==> config.mk <==
export PLATFORM = ihp-sg13g2
export DESIGN_NAME = ro_freq_counter
export DESIGN_NICKNAME = d
export VERILOG_FILES = /design/src/rtl/ro_freq_counter.sv
export SDC_FILE = /design/constraint.sdc
export NUM_CORES = 1
export LEC_CHECK = 0
export BUFFER_PORTS_ARGS = -buffer_cell sg13g2_buf_2
export CAP_MARGIN = 5
export CORE_ASPECT_RATIO = 0.6
export CORE_MARGIN = 25
export CORE_UTILIZATION = 40
export DETAILED_ROUTE_END_ITERATION = 7
export GPL_ROUTABILITY_DRIVEN = 0
export GPL_TIMING_DRIVEN = 1
export PLACE_DENSITY_LB_ADDON = 0.15
export SLEW_MARGIN = 20
export SYNTH_ARGS = -nofsm -noshare
export SYNTH_HDL_FRONTEND = slang
export SYNTH_SLANG_ARGS = --single-unit
==> constraint.sdc <==
create_clock -name clk -period 1.2 [get_ports clk]
set_input_delay 0.24 -clock clk [delete_from_list [all_inputs] [get_ports clk]]
set_output_delay 0.24 -clock clk [all_outputs]
set_load 0.02 [all_outputs]
==> src/rtl/ro_freq_counter.sv <==
// ro_freq_counter: drives a ring-oscillator enable, synchronises its output,
// counts rising edges over a fixed window and offers the count on valid/ready.
// Optional min/max result statistics: define RO_FREQ_COUNTER_MINMAX_EN.
module ro_freq_counter #(
   parameter int COUNT_W       = 16,
   parameter int WINDOW_CYCLES = 1024,
   parameter int SETTLE_CYCLES = 16,
   parameter int SYNC_STAGES   = 2
) (
   input  logic               clk,
   input  logic               rstN,
   input  logic               start,
   input  logic               roOut,
   output logic               roEnable,
   output logic               busy,
   output logic               countValid,
   input  logic               countReady,
   output logic [COUNT_W-1:0] edgeCount,
   output logic               overflow
`ifdef RO_FREQ_COUNTER_MINMAX_EN
   ,
   input  logic               clearStats,
   output logic [COUNT_W-1:0] minCount,
   output logic [COUNT_W-1:0] maxCount
`endif
);

   // Timer only ever holds a load value (cycles-1), so TMAX-1 must fit.
   localparam int TMAX = (WINDOW_CYCLES > SETTLE_CYCLES) ? WINDOW_CYCLES : SETTLE_CYCLES;
   localparam int TW   = (TMAX > 1) ? $clog2(TMAX) : 1;
   localparam logic [TW-1:0] SETTLE_LOAD = TW'(SETTLE_CYCLES - 1);
   localparam logic [TW-1:0] WINDOW_LOAD = TW'(WINDOW_CYCLES - 1);

   typedef enum logic [1:0] {IDLE, SETTLE, MEASURE, HOLD} state_t;

   state_t                 state, state_nxt;
   logic [TW-1:0]          timer;
   logic [SYNC_STAGES-1:0] sync;
   logic                   sample_prev;
   logic                   rise;
   logic                   sat;
   logic                   timer_zero;

   assign rise       = sync[SYNC_STAGES-1] & ~sample_prev;
   assign sat        = &edgeCount;
   assign timer_zero = (timer == '0);

   assign busy       = (state != IDLE);
   assign roEnable   = (state == SETTLE) || (state == MEASURE);
   assign countValid = (state == HOLD);

   // Synchroniser chain plus edge-detect history; runs in every state so the
   // first MEASURE cycle compares against a real previous sample.
   always_ff @(posedge clk or negedge rstN) begin
      if (!rstN) begin
         sync        <= '0;
         sample_prev <= 1'b0;
      end else begin
         sync        <= {sync[SYNC_STAGES-2:0], roOut};
         sample_prev <= sync[SYNC_STAGES-1];
      end
   end

   // State register.
   always_ff @(posedge clk or negedge rstN) begin
      if (!rstN) state <= IDLE;
      else       state <= state_nxt;
   end

   // Next-state logic; start outside IDLE is simply not looked at.
   always_comb begin
      state_nxt = state;
      case (state)
         IDLE:    if (start)      state_nxt = SETTLE;
         SETTLE:  if (timer_zero) state_nxt = MEASURE;
         MEASURE: if (timer_zero) state_nxt = HOLD;
         HOLD:    if (countReady) state_nxt = IDLE;
         default:                 state_nxt = IDLE;
      endcase
   end

   // Phase timer and saturating edge counter.
   always_ff @(posedge clk or negedge rstN) begin
      if (!rstN) begin
         timer     <= '0;
         edgeCount <= '0;
         overflow  <= 1'b0;
      end else begin
         case (state)
            IDLE: begin
               if (start) begin
                  timer     <= SETTLE_LOAD;
                  edgeCount <= '0;
                  overflow  <= 1'b0;
               end
            end
            SETTLE: begin
               timer <= timer_zero ? WINDOW_LOAD : timer - 1'b1;
            end
            MEASURE: begin
               if (!timer_zero) timer <= timer - 1'b1;
               if (rise) begin
                  if (sat) overflow  <= 1'b1;
                  else     edgeCount <= edgeCount + 1'b1;
               end
            end
            default: ;
         endcase
      end
   end

`ifdef RO_FREQ_COUNTER_MINMAX_EN
   logic               stats_vld;
   logic               hold_entry;
   logic [COUNT_W-1:0] count_final;

   // The result that will sit in edgeCount once HOLD is entered.
   assign hold_entry  = (state == MEASURE) && timer_zero;
   assign count_final = (rise && !sat) ? edgeCount + 1'b1 : edgeCount;

   // Min/max tracking; a clear in the same cycle as a result discards it.
   always_ff @(posedge clk or negedge rstN) begin
      if (!rstN) begin
         stats_vld <= 1'b0;
         minCount  <= '0;
         maxCount  <= '0;
      end else if (clearStats) begin
         stats_vld <= 1'b0;
         minCount  <= '0;
         maxCount  <= '0;
      end else if (hold_entry) begin
         stats_vld <= 1'b1;
         if (!stats_vld || count_final < minCount) minCount <= count_final;
         if (!stats_vld || count_final > maxCount) maxCount <= count_final;
      end
   end
`endif

endmodule

==> impl_summary.log, run 1 <==
INFO  metric status = finished, final reports clean
INFO  metric critPathRequiredTime = 1290 ps
INFO  metric initial_core_util = 43.10%
INFO  metric iteration_0_drc_markers = 66
INFO  metric multi_input_area = 1535 um2
INFO  metric cells_after_synthesis = 206
INFO  metric die_w = 164.8 um
INFO  metric syn-num-nets = 211
INFO  metric design.portCount = 25
INFO  metric grt_pass1_wl = 10,870 um
INFO  metric finalSetupViolCount = 0
INFO  metric cts.path.max_buffers = 2
INFO  metric total_area_of_sequential_cells = 1584 um2
INFO  metric routedWlPerCell = 21.98 um
INFO  metric critical-path-top-cell-by-count = o21ai_1
INFO  metric max_cap_violations = 0
INFO  metric timing.clock.skew = 6.902 ps
INFO  metric core.rowCount = 17
INFO  metric crit_fanout = 6
INFO  metric floorplan.tapcells = 0
INFO  metric wirelength = 7230 um
INFO  metric layout.cells.most_common_list = 81 x buf_1, 34 x buf_2, 30 x o21ai_1, 23 x dfrbpq_1, 19 x a21oi_1
INFO  metric n_antenna_cell = 0
INFO  metric synth-compound-area-share = 20.12%
INFO  metric static-leakage-power = 212.6 nW
INFO  metric syn_area_per_cell = 15.36 um2
INFO  metric hpwl = 5387 um
INFO  metric clk_pin_slew_worst_paths = 40 ps
INFO  metric synth_area_leader_cell = dfrbpq_1
INFO  metric synth_xor_area_share = 0.4587%
INFO  metric detail_route.vias_per_cell = 5.903
INFO  metric grt_antenna_before_repair = 0
INFO  metric max_clk_rate = 833.6 MHz
INFO  metric syn_area = 3164 um2
INFO  metric class_of_the_tightest_hold_or_removal_check = input pin to flip-flop
INFO  metric ys_top_cells_by_area = dfrbpq_1 50%, o21ai_1 8.6%, a21oi_1 6.0%
INFO  metric floorplan.core_area = 7341 um2
INFO  metric drt_first_pass_iters = 4
INFO  metric insertion_delay = 230 ps
INFO  metric critical_path_arrival = 1290 ps
INFO  metric worst-slew-pin-transition = 251.2 ps
INFO  metric unrepaired_setup_endpoints_after_global_routing = true
INFO  metric slew_violations = 0
INFO  metric area_growth = 35.32%
INFO  metric grt_start_max_net_pins = 9
INFO  metric fillCellCount = 409
INFO  metric finalHoldWorstSlack = 102.9 ps
INFO  metric largest_family_of_logic_cells_by_synthesized_area = simple AND/OR/NAND/NOR gates
INFO  metric slowest_stage = or4_1
INFO  metric synth-simple-area-share = 25.75%
INFO  metric ys_seq_area_share = 49.54%
INFO  metric ys_ff_latch = 32
INFO  metric root_buffer = buf_4
INFO  metric post-route-period-util = 99.97%
INFO  metric slew-limit-headroom = 89.98%
INFO  metric vias = 1,942
INFO  metric layout_commonest_cell = buf_1
INFO  metric final_hold_viol_count = 0
INFO  metric max-vdd-ir-drop = 0.01184 V
INFO  metric critical-path-max-stage-delay = 260 ps
INFO  metric synth.lib_cells_used.distinct = 26
INFO  metric cell_pwr_density = 960.5 nW/um2
INFO  metric antenna_violating_nets_post_route = 0
INFO  metric period_needed = 1200 ps
INFO  metric die_area = 19,600 um2
INFO  metric cts_tree = done
INFO  metric synth.yosys.warnings = 1
INFO  metric nets_final = 329
INFO  metric startpoint_types = flip-flop
INFO  metric h-tree-depth = 3
INFO  metric total_cell_area_at_the_placement_stage = 3807 um2
INFO  metric synth_top_flop_cell = dfrbpq_1
INFO  metric groute.usage.overall = 4.978%
INFO  metric numPortBuffers = 24
INFO  metric final_layout_size_suffix_gt1_share = 20.36%
INFO  metric critical_path_class = flip-flop to flip-flop
INFO  metric synth.top_cell.area_share = 49.54%
INFO  metric holdBufCountCts = 0
INFO  metric critical_path.endpoint_type = flip-flop
INFO  metric post_synth_mux_area_share = 0.5734%
INFO  metric drc_errors = 0
INFO  metric clock_sinks = 32
INFO  metric die_h = 118.9 um
INFO  metric gr-total-overflow = 0
INFO  metric number_of_global_route_vias_before_repair = 1,892
INFO  metric postLayoutCellArea = 4282 um2
INFO  metric crit_chain = nand4_1, or4_1, o21ai_1, buf_4, buf_8, o21ai_1, o21ai_1
INFO  metric finish.utilization = 58.33%
INFO  metric fanout_violations = 0
INFO  metric cts-buffers-inserted = 9
metrics by stage:
stage | cells | setup slack (ps) | setup TNS (ps) | total power, mW
after global placement | 286 | -19.61 | -57.82 | 3.346
after CTS | 309 | -22.10 | -72.61 | 4.019
after floorplan | 206 | -89.07 | -927.7 | 2.804
after global routing | 329 | -109.0 | -1276 | 4.362
after detailed placement | 286 | -43.68 | -194.9 | 3.361
final | 329 | 0.4187 | 0 | 4.113
metal layers:
layer	up-vias	wire (um)	part of all wire, %	track usage, %
Metal2	886	3152	44	10.16
Metal3	55	3794	52	9.744
Metal5	-	0	0	0
Metal1	1001	-	-	-
Metal4	0	283	3.9	0
report_power, final:
group,total (mW),internal [mW],switching [mW]
Clock,0.610,0.339,0.271
Combinational,1.39,0.589,0.801
Sequential,2.11,1.97,0.142
cells in the mapped netlist, types with 4 or more instances:
master and instances:
nor3_1 7, inv_1 11, a21oi_1 21, nand4_1 5, a21o_1 8, a22oi_1 4
and2_1 8, nand3_1 12, nand2b_1 5, nand2_1 21, o21ai_1 30, buf_1 4
dfrbpq_1 32, nor2_1 19
flip-flops by register name (all words and copies together) (netlist names):
name,count
sync,2
state,2
sample_prev,1
timer,10
edgeCount,16
overflow,1
worst max-delay path, delay by kind of cell (launching register included):
kind,cells,cell delay (ps)
flops,1,190
compound gates,3,230
simple gates,2,440
buf+inv,2,220
what timing repair did:
item,4_1_cts,5_1_grt
pin swaps,5,13
setup buffers,7,21
gates resized for setup,3,16
setup endpoints to repair,11,28
cell families (layout without fill, tap and decap cells):
| logic type | count (synthesis) | count (layout) |
|---|---|---|
| and+or+nand+nor | 91 | 91 |
| AOI/OAI and AO/OA | 65 | 65 |
| DFF | 32 | 32 |
| buffers and inverters | 16 | 139 |
| xor gates and xnor gates | 1 | 1 |
| muxes | 1 | 1 |
path summary, 6_finish.rpt:
kind | slack [ps] | endpoint | cells past startpoint | start
max in group asynchronous | 610 | sync[1] | 2 | rstN
max reg2reg | 0.4 | edgeCount[5] | 7 | edgeCount[9]
min in group asynchronous | 260 | state[0] | 1 | rstN
min | 100 | sync[0] | 1 | roOut
min reg2reg | 190 | sync[1] | 0 | sync[0]
max | 0.4 | edgeCount[5] | 7 | edgeCount[9]
cell type report:
class | count | area share, %
Timing Repair Buffer | 112 | 21.53
Multi-Input combinational cell | 158 | 35.85
Sequential cell | 32 | 36.99
Clock buffer | 16 | 4.237
Inverter | 11 | 1.398
(Power assumes the default switching activity.)
==> run 2: changes to the inputs <==
--- a/config.mk
+++ b/config.mk
@@ -14,6 +14,7 @@
 export GPL_ROUTABILITY_DRIVEN = 0
 export GPL_TIMING_DRIVEN = 1
 export PLACE_DENSITY_LB_ADDON = 0.15
+export SETUP_SLACK_MARGIN = 0.4
 export SLEW_MARGIN = 20
 export SYNTH_ARGS = -nofsm -noshare
 export SYNTH_HDL_FRONTEND = slang
==> run 2 against run 1 <==
The run now ends with setup timing unresolved. Count of clock-buffer cells in the layout did not move. Fmax is 0.98% lower. Setup slack worse by 12 ps. Wire length is 24% higher. Die area stayed put. Hold slack barely moved. Clock skew up 1.3 ps. Sequential power grew 6%. Cell count is 6.1% higher. Utilization grew 15 points. First-iteration DRC count increased by 62%. Design area grew 25%. Critical path type unchanged. Largest cell class is now non-clock buffers.
==> impl_summary.log, run 2 (same netlist as run 1, synthesis figures left out) <==
INFO  metric initial_core_util = 43.10%
INFO  metric area_growth = 69.78%
INFO  metric cts-buffers-inserted = 9
INFO  metric period_needed = 1211 ps
INFO  metric grt_start_max_net_pins = 9
INFO  metric final.setup.worst_slack = -11.41 ps
INFO  metric detail_route.vias_per_cell = 6.011
INFO  metric die_area = 19,600 um2
INFO  metric unrepaired_setup_endpoints_after_global_routing = true
INFO  metric cell_pwr_density = 975.7 nW/um2
INFO  metric worst-slew-pin-transition = 210.5 ps
INFO  metric slew_violations = 0
INFO  metric final_hold_viol_count = 0
INFO  metric h-tree-depth = 3
INFO  metric crit_chain = nand4_1, or4_1, o21ai_1, buf_4, buf_1, o21ai_1, o21ai_1
INFO  metric vias = 2,098
INFO  metric total_cell_area_at_the_placement_stage = 3758 um2
INFO  metric fanout_violations = 0
INFO  metric finalHoldWorstSlack = 102.4 ps
INFO  metric drt_first_pass_iters = 4
INFO  metric critical_path_class = flip-flop to flip-flop
INFO  metric finalPower = 5.242 mW
INFO  metric iteration_0_drc_markers = 107
INFO  metric stdcell_count = 349
INFO  metric clk_pin_slew_worst_paths = 40 ps
INFO  metric critPathRequiredTime = 1310 ps
INFO  metric gr-total-overflow = 0
INFO  metric drc_errors = 0
INFO  metric routedWlPerCell = 25.61 um
INFO  metric max-vdd-ir-drop = 0.008849 V
INFO  metric groute.usage.overall = 5.951%
INFO  metric wirelength = 8938 um
INFO  metric layout.cells.most_common_list = 72 x buf_1, 30 x o21ai_1, 30 x buf_8, 25 x buf_2, 22 x dfrbpq_2
INFO  metric critical_path.endpoint_type = flip-flop
INFO  metric clock_sinks = 32
INFO  metric die_h = 118.9 um
INFO  metric crit_fanout = 8
INFO  metric post-route-period-util = 101.0%
INFO  metric registers.top_by_ff_count = edgeCount
INFO  metric antenna_violating_nets_post_route = 0
INFO  metric top_regs = edgeCount: 16 flops, timer: 10 flops
INFO  metric n_antenna_cell = 0
INFO  metric violations_in_the_final_reports = setup timing
INFO  metric critical_path_arrival = 1320 ps
INFO  metric numPlacedInstances = 274
INFO  metric core.rowCount = 17
INFO  metric static-leakage-power = 182.3 nW
INFO  metric layout_commonest_cell = buf_1
INFO  metric startpoint_types = flip-flop
INFO  metric hpwl = 5386 um
INFO  metric postLayoutCellArea = 5372 um2
INFO  metric design.portCount = 25
INFO  metric floorplan.core_area = 7341 um2
INFO  metric slowest_stage = or4_1
INFO  metric status = finished with violations
INFO  metric root_buffer = buf_4
INFO  metric largest_register_ffs = 16
INFO  metric holdBufCountCts = 0
INFO  metric slew-limit-headroom = 91.61%
INFO  metric grt_pass1_wl = 12,920 um
INFO  metric max_cap_violations = 0
INFO  metric fillCellCount = 310
INFO  metric critical-path-max-stage-delay = 220 ps
INFO  metric class_of_the_tightest_hold_or_removal_check = input pin to flip-flop
INFO  metric final_layout_size_suffix_gt1_share = 37.25%
INFO  metric finalSetupViolCount = 3
INFO  metric nets_final = 349
INFO  metric timing.clock.skew = 8.179 ps
INFO  metric numPortBuffers = 24
INFO  metric number_of_global_route_vias_before_repair = 2,040
INFO  metric total_area_of_sequential_cells = 1608 um2
INFO  metric insertion_delay = 230 ps
INFO  metric max_clk_rate = 825.5 MHz
INFO  metric floorplan.tapcells = 0
INFO  metric critical-path-top-cell-by-count = o21ai_1
INFO  metric die_w = 164.8 um
INFO  metric grt_antenna_before_repair = 0
INFO  metric multi_input_area = 1620 um2
INFO  metric cts_tree = done
INFO  metric cts.path.max_buffers = 2
run 2: final cells by class:
class	instances	area share, %
Multi-Input combinational cell	158	30.16
Clock buffer	16	3.377
Timing Repair Buffer	132	35.16
Sequential cell	32	29.92
Inverter	11	1.385
run 2: power breakdown:
part,switching (mW),internal [mW]
sequential,0.223,2.01
combinational,0.971,1.41
clock,0.293,0.340
run 2: timing repair:
action / in CTS / in global routing
setup buffers: 39 / 20
resized for setup: 85 / 44
endpoints found under the setup margin: 48 / 48
pin swaps: 19 / 18
run 2: path summary, 6_finish.rpt:
kind,start,end,slack (ps),cells past startpoint
worst max-delay path,edgeCount[8],edgeCount[8],-10,7
worst min-delay path,roOut,sync[0],100,1
worst max register to register,edgeCount[8],edgeCount[8],-10,7
worst min register to register,sync[0],sync[1],200,0
max in group asynchronous,rstN,edgeCount[1],700,2
min in group asynchronous,rstN,edgeCount[11],250,1
run 2: per-layer routing:
metal / global-route usage (%) / wire length [um]
Metal5: 0 / 19
Metal3: 10.94 / 4288
Metal4: 0 / 412
Metal2: 13.04 / 4218
run 2: critical path, delay by kind of cell (launching register included):
kind | cells | cell delay, ps
AOI/OAI and AO/OA | 3 | 240
and+or+nand+nor | 2 | 390
DFF | 1 | 200
buffers and inverters | 2 | 240
run 2: metrics by stage:
step	setup TNS [ps]	util, %	setup slack (ps)
6_report	-27.74	73.18	-11.41
5_1_grt	-959.4	73.18	-93.30
4_1_cts	0	65.52	57.35
3_5_place_dp	0	51.19	11.64
3_3_place_gp	0	51.19	41.70
2_1_floorplan	-927.7	-	-89.07
==> run 3: changes to the inputs <==
--- a/config.mk
+++ b/config.mk
@@ -5,12 +5,12 @@
 export SDC_FILE = /design/constraint.sdc
 export NUM_CORES = 1
 export LEC_CHECK = 0
-export BUFFER_PORTS_ARGS = -buffer_cell sg13g2_buf_2
 export CAP_MARGIN = 5
 export CORE_ASPECT_RATIO = 0.6
 export CORE_MARGIN = 25
-export CORE_UTILIZATION = 40
+export CORE_UTILIZATION = 35
 export DETAILED_ROUTE_END_ITERATION = 7
+export DONT_BUFFER_PORTS = 1
 export GPL_ROUTABILITY_DRIVEN = 0
 export GPL_TIMING_DRIVEN = 1
 export PLACE_DENSITY_LB_ADDON = 0.15
==> run 3 against run 2 <==
The run still ends with setup timing unresolved. Design area fell by 15%. First-iteration DRC count rose by 55%. Global-route usage fell by 0.94 points. Clock power fell by 3%. Flip-flop and latch count did not move. Sequential share of layout area rose by 5.3 points. Clock skew fell by 3.5 ps. Non-clock buffer count fell by 30. Critical endpoint is now state[0]. Critical path depth rose by 1.
==> impl_summary.log, run 3 (same netlist as run 1, synthesis figures left out) <==
INFO  metric worst-slew-pin-transition = 236.6 ps
INFO  metric largest_register_ffs = 16
INFO  metric cts_tree = done
INFO  metric hold_path_depth = 0
INFO  metric iteration_0_drc_markers = 166
INFO  metric max-vdd-ir-drop = 0.01300 V
INFO  metric worst_r2r_startpoint = timer[4]
INFO  metric total_cell_area_at_the_placement_stage = 3534 um2
INFO  metric crit_fanout = 4
INFO  metric class_of_the_tightest_hold_or_removal_check = input pin to flip-flop
INFO  metric critical-path-top-cell-by-count = buf_1
INFO  metric drc_errors = 0
INFO  metric cell_pwr_density = 974.9 nW/um2
INFO  metric critical_path.top_delay_family = simple AND/OR/NAND/NOR gates
INFO  metric timing.clock.skew = 4.697 ps
INFO  metric h-tree-depth = 3
INFO  metric number_of_global_route_vias_before_repair = 1,899
INFO  metric layout.cells.most_common_list = 73 x buf_1, 30 x o21ai_1, 21 x dfrbpq_2, 19 x a21oi_1, 18 x buf_8
INFO  metric root_buffer = buf_4
INFO  metric status = finished with violations
INFO  metric stdcell_count = 319
INFO  metric groute.usage.overall = 5.008%
INFO  metric nets_final = 319
INFO  metric post-route-period-util = 101.0%
INFO  metric core.rowCount = 19
INFO  metric layout_commonest_cell = buf_1
INFO  metric fanout_violations = 0
INFO  metric initial_core_util = 36.14%
INFO  metric tns = -14.38 ps
INFO  metric clock_sinks = 32
INFO  metric finish.utilization = 52.07%
INFO  metric floorplan.core_area = 8756 um2
INFO  metric critical-path-max-stage-delay = 210 ps
INFO  metric hpwl = 5182 um
INFO  metric vias = 1,962
INFO  metric gr-total-overflow = 0
INFO  metric insertion_delay = 230 ps
INFO  metric slew-limit-headroom = 90.56%
INFO  metric die_h = 123.7 um
INFO  metric detail_route.vias_per_cell = 6.150
INFO  metric postLayoutCellArea = 4560 um2
INFO  metric finalHoldWorstSlack = 38.20 ps
INFO  metric holdCritStartpoint = roOut
INFO  metric critical_path.endpoint_type = flip-flop
INFO  metric critical_path_class = flip-flop to flip-flop
INFO  metric grt_pass1_wl = 11,950 um
INFO  metric n_antenna_cell = 0
INFO  metric critPathRequiredTime = 1310 ps
INFO  metric antenna_violating_nets_post_route = 0
INFO  metric max_clk_rate = 824.9 MHz
INFO  metric static-leakage-power = 295.4 nW
INFO  metric slew_violations = 0
INFO  metric crit_chain = nor4_2, buf_1, nand4_1, buf_1, buf_1, buf_1, and3_1, a21oi_2
INFO  metric critical_path.n_buffers_inverters = 4
INFO  metric cts.path.max_buffers = 2
INFO  metric critical_path_arrival = 1320 ps
INFO  metric worst-r2r-cell-count = 8
INFO  metric finalSetupViolCount = 2
INFO  metric r2r_end = state[0]
INFO  metric grt_start_max_net_pins = 33
INFO  metric final_layout_size_suffix_gt1_share = 29.78%
INFO  metric floorplan.tapcells = 0
INFO  metric holdBufCountCts = 0
INFO  metric max_cap_violations = 0
INFO  metric hold-path-endpoint = sync[0]
INFO  metric final.setup.worst_slack = -12.31 ps
INFO  metric die_area = 21,360 um2
INFO  metric cts-buffers-inserted = 9
INFO  metric top_regs = edgeCount: 16 flops, timer: 10 flops
INFO  metric violations_in_the_final_reports = setup timing
INFO  metric unrepaired_setup_endpoints_after_global_routing = true
INFO  metric startpoint_types = flip-flop
INFO  metric drt_first_pass_iters = 4
INFO  metric registers.top_by_ff_count = edgeCount
INFO  metric die_w = 172.8 um
INFO  metric final_hold_viol_count = 0
INFO  metric area_growth = 44.09%
INFO  metric numPortBuffers = 0
INFO  metric clk_pin_slew_worst_paths = 40 ps
INFO  metric design.portCount = 25
INFO  metric slowest_stage = nor4_2
INFO  metric period_needed = 1212 ps
INFO  metric r2r_slack = -10 ps
INFO  metric wirelength = 8197 um
INFO  metric numPlacedInstances = 250
INFO  metric routedWlPerCell = 25.70 um
INFO  metric grt_antenna_before_repair = 0
[run 3: cell count changes in the layout (fill, tap and decap cells not counted), sizes merged]
cell,before,now
buf,148,118
[run 3: per-stage QoR]
stage          total power [mW]  worst slack [ps]
3_5_place_dp              3.204            -8.531
5_1_grt                   4.684            -131.1
6_report                  4.445            -12.31
4_1_cts                   4.056             14.84
3_3_place_gp              3.169             6.291
2_1_floorplan             2.847            -89.07
[run 3: worst max-delay path by stage]
stage	startpoint	endpoint	slack [ps]	cells past startpoint
after floorplan	edgeCount[3]	edgeCount[14]	-90	6
after global placement	edgeCount[6]	edgeCount[0]	6	7
after detailed placement	timer[1]	timer[1]	-9	5
after CTS	edgeCount[10]	edgeCount[6]	10	7
after global routing	timer[4]	timer[3]	-130	7
final	timer[4]	state[0]	-10	8
[run 3: routing by layer]
metal | track usage (%) | vias to the layer above | wire, um
Metal1 | - | 987 | -
Metal2 | 11.16 | 921 | 3899
Metal3 | 8.833 | 54 | 3875
Metal4 | 0.2686 | 0 | 422
Metal5 | 0 | - | 0
[run 3: repair_timing]
action | in CTS | in global routing
setup buffers | 36 | 17
resized for setup | 45 | 52
endpoints found under the setup margin | 48 | 48
pin swaps | 24 | 19
[run 3: final cells by class]
type,instances,area [um2]
Multi-Input combinational cell,158,1600
Sequential cell,32,1606
Inverter,11,83.46
Clock buffer,16,181.4
Timing Repair Buffer,102,1089
Fill cell,497,4197
[run 3: worst reg2reg max path, stage by stage (launching register included)]
cell and delay (ps):
dfrbpq_2 190, nor4_2 210, buf_1 120, nand4_1 170, buf_1 120, buf_1 70
buf_1 70, and3_1 80, a21oi_2 50
[run 3: where the power goes]
| group | internal (mW) | switching [mW] | total [mW] |
|---|---|---|---|
| Sequential | 2.01 | 0.203 | 2.21 |
| Clock | 0.339 | 0.274 | 0.613 |
| Combinational | 0.797 | 0.826 | 1.62 |
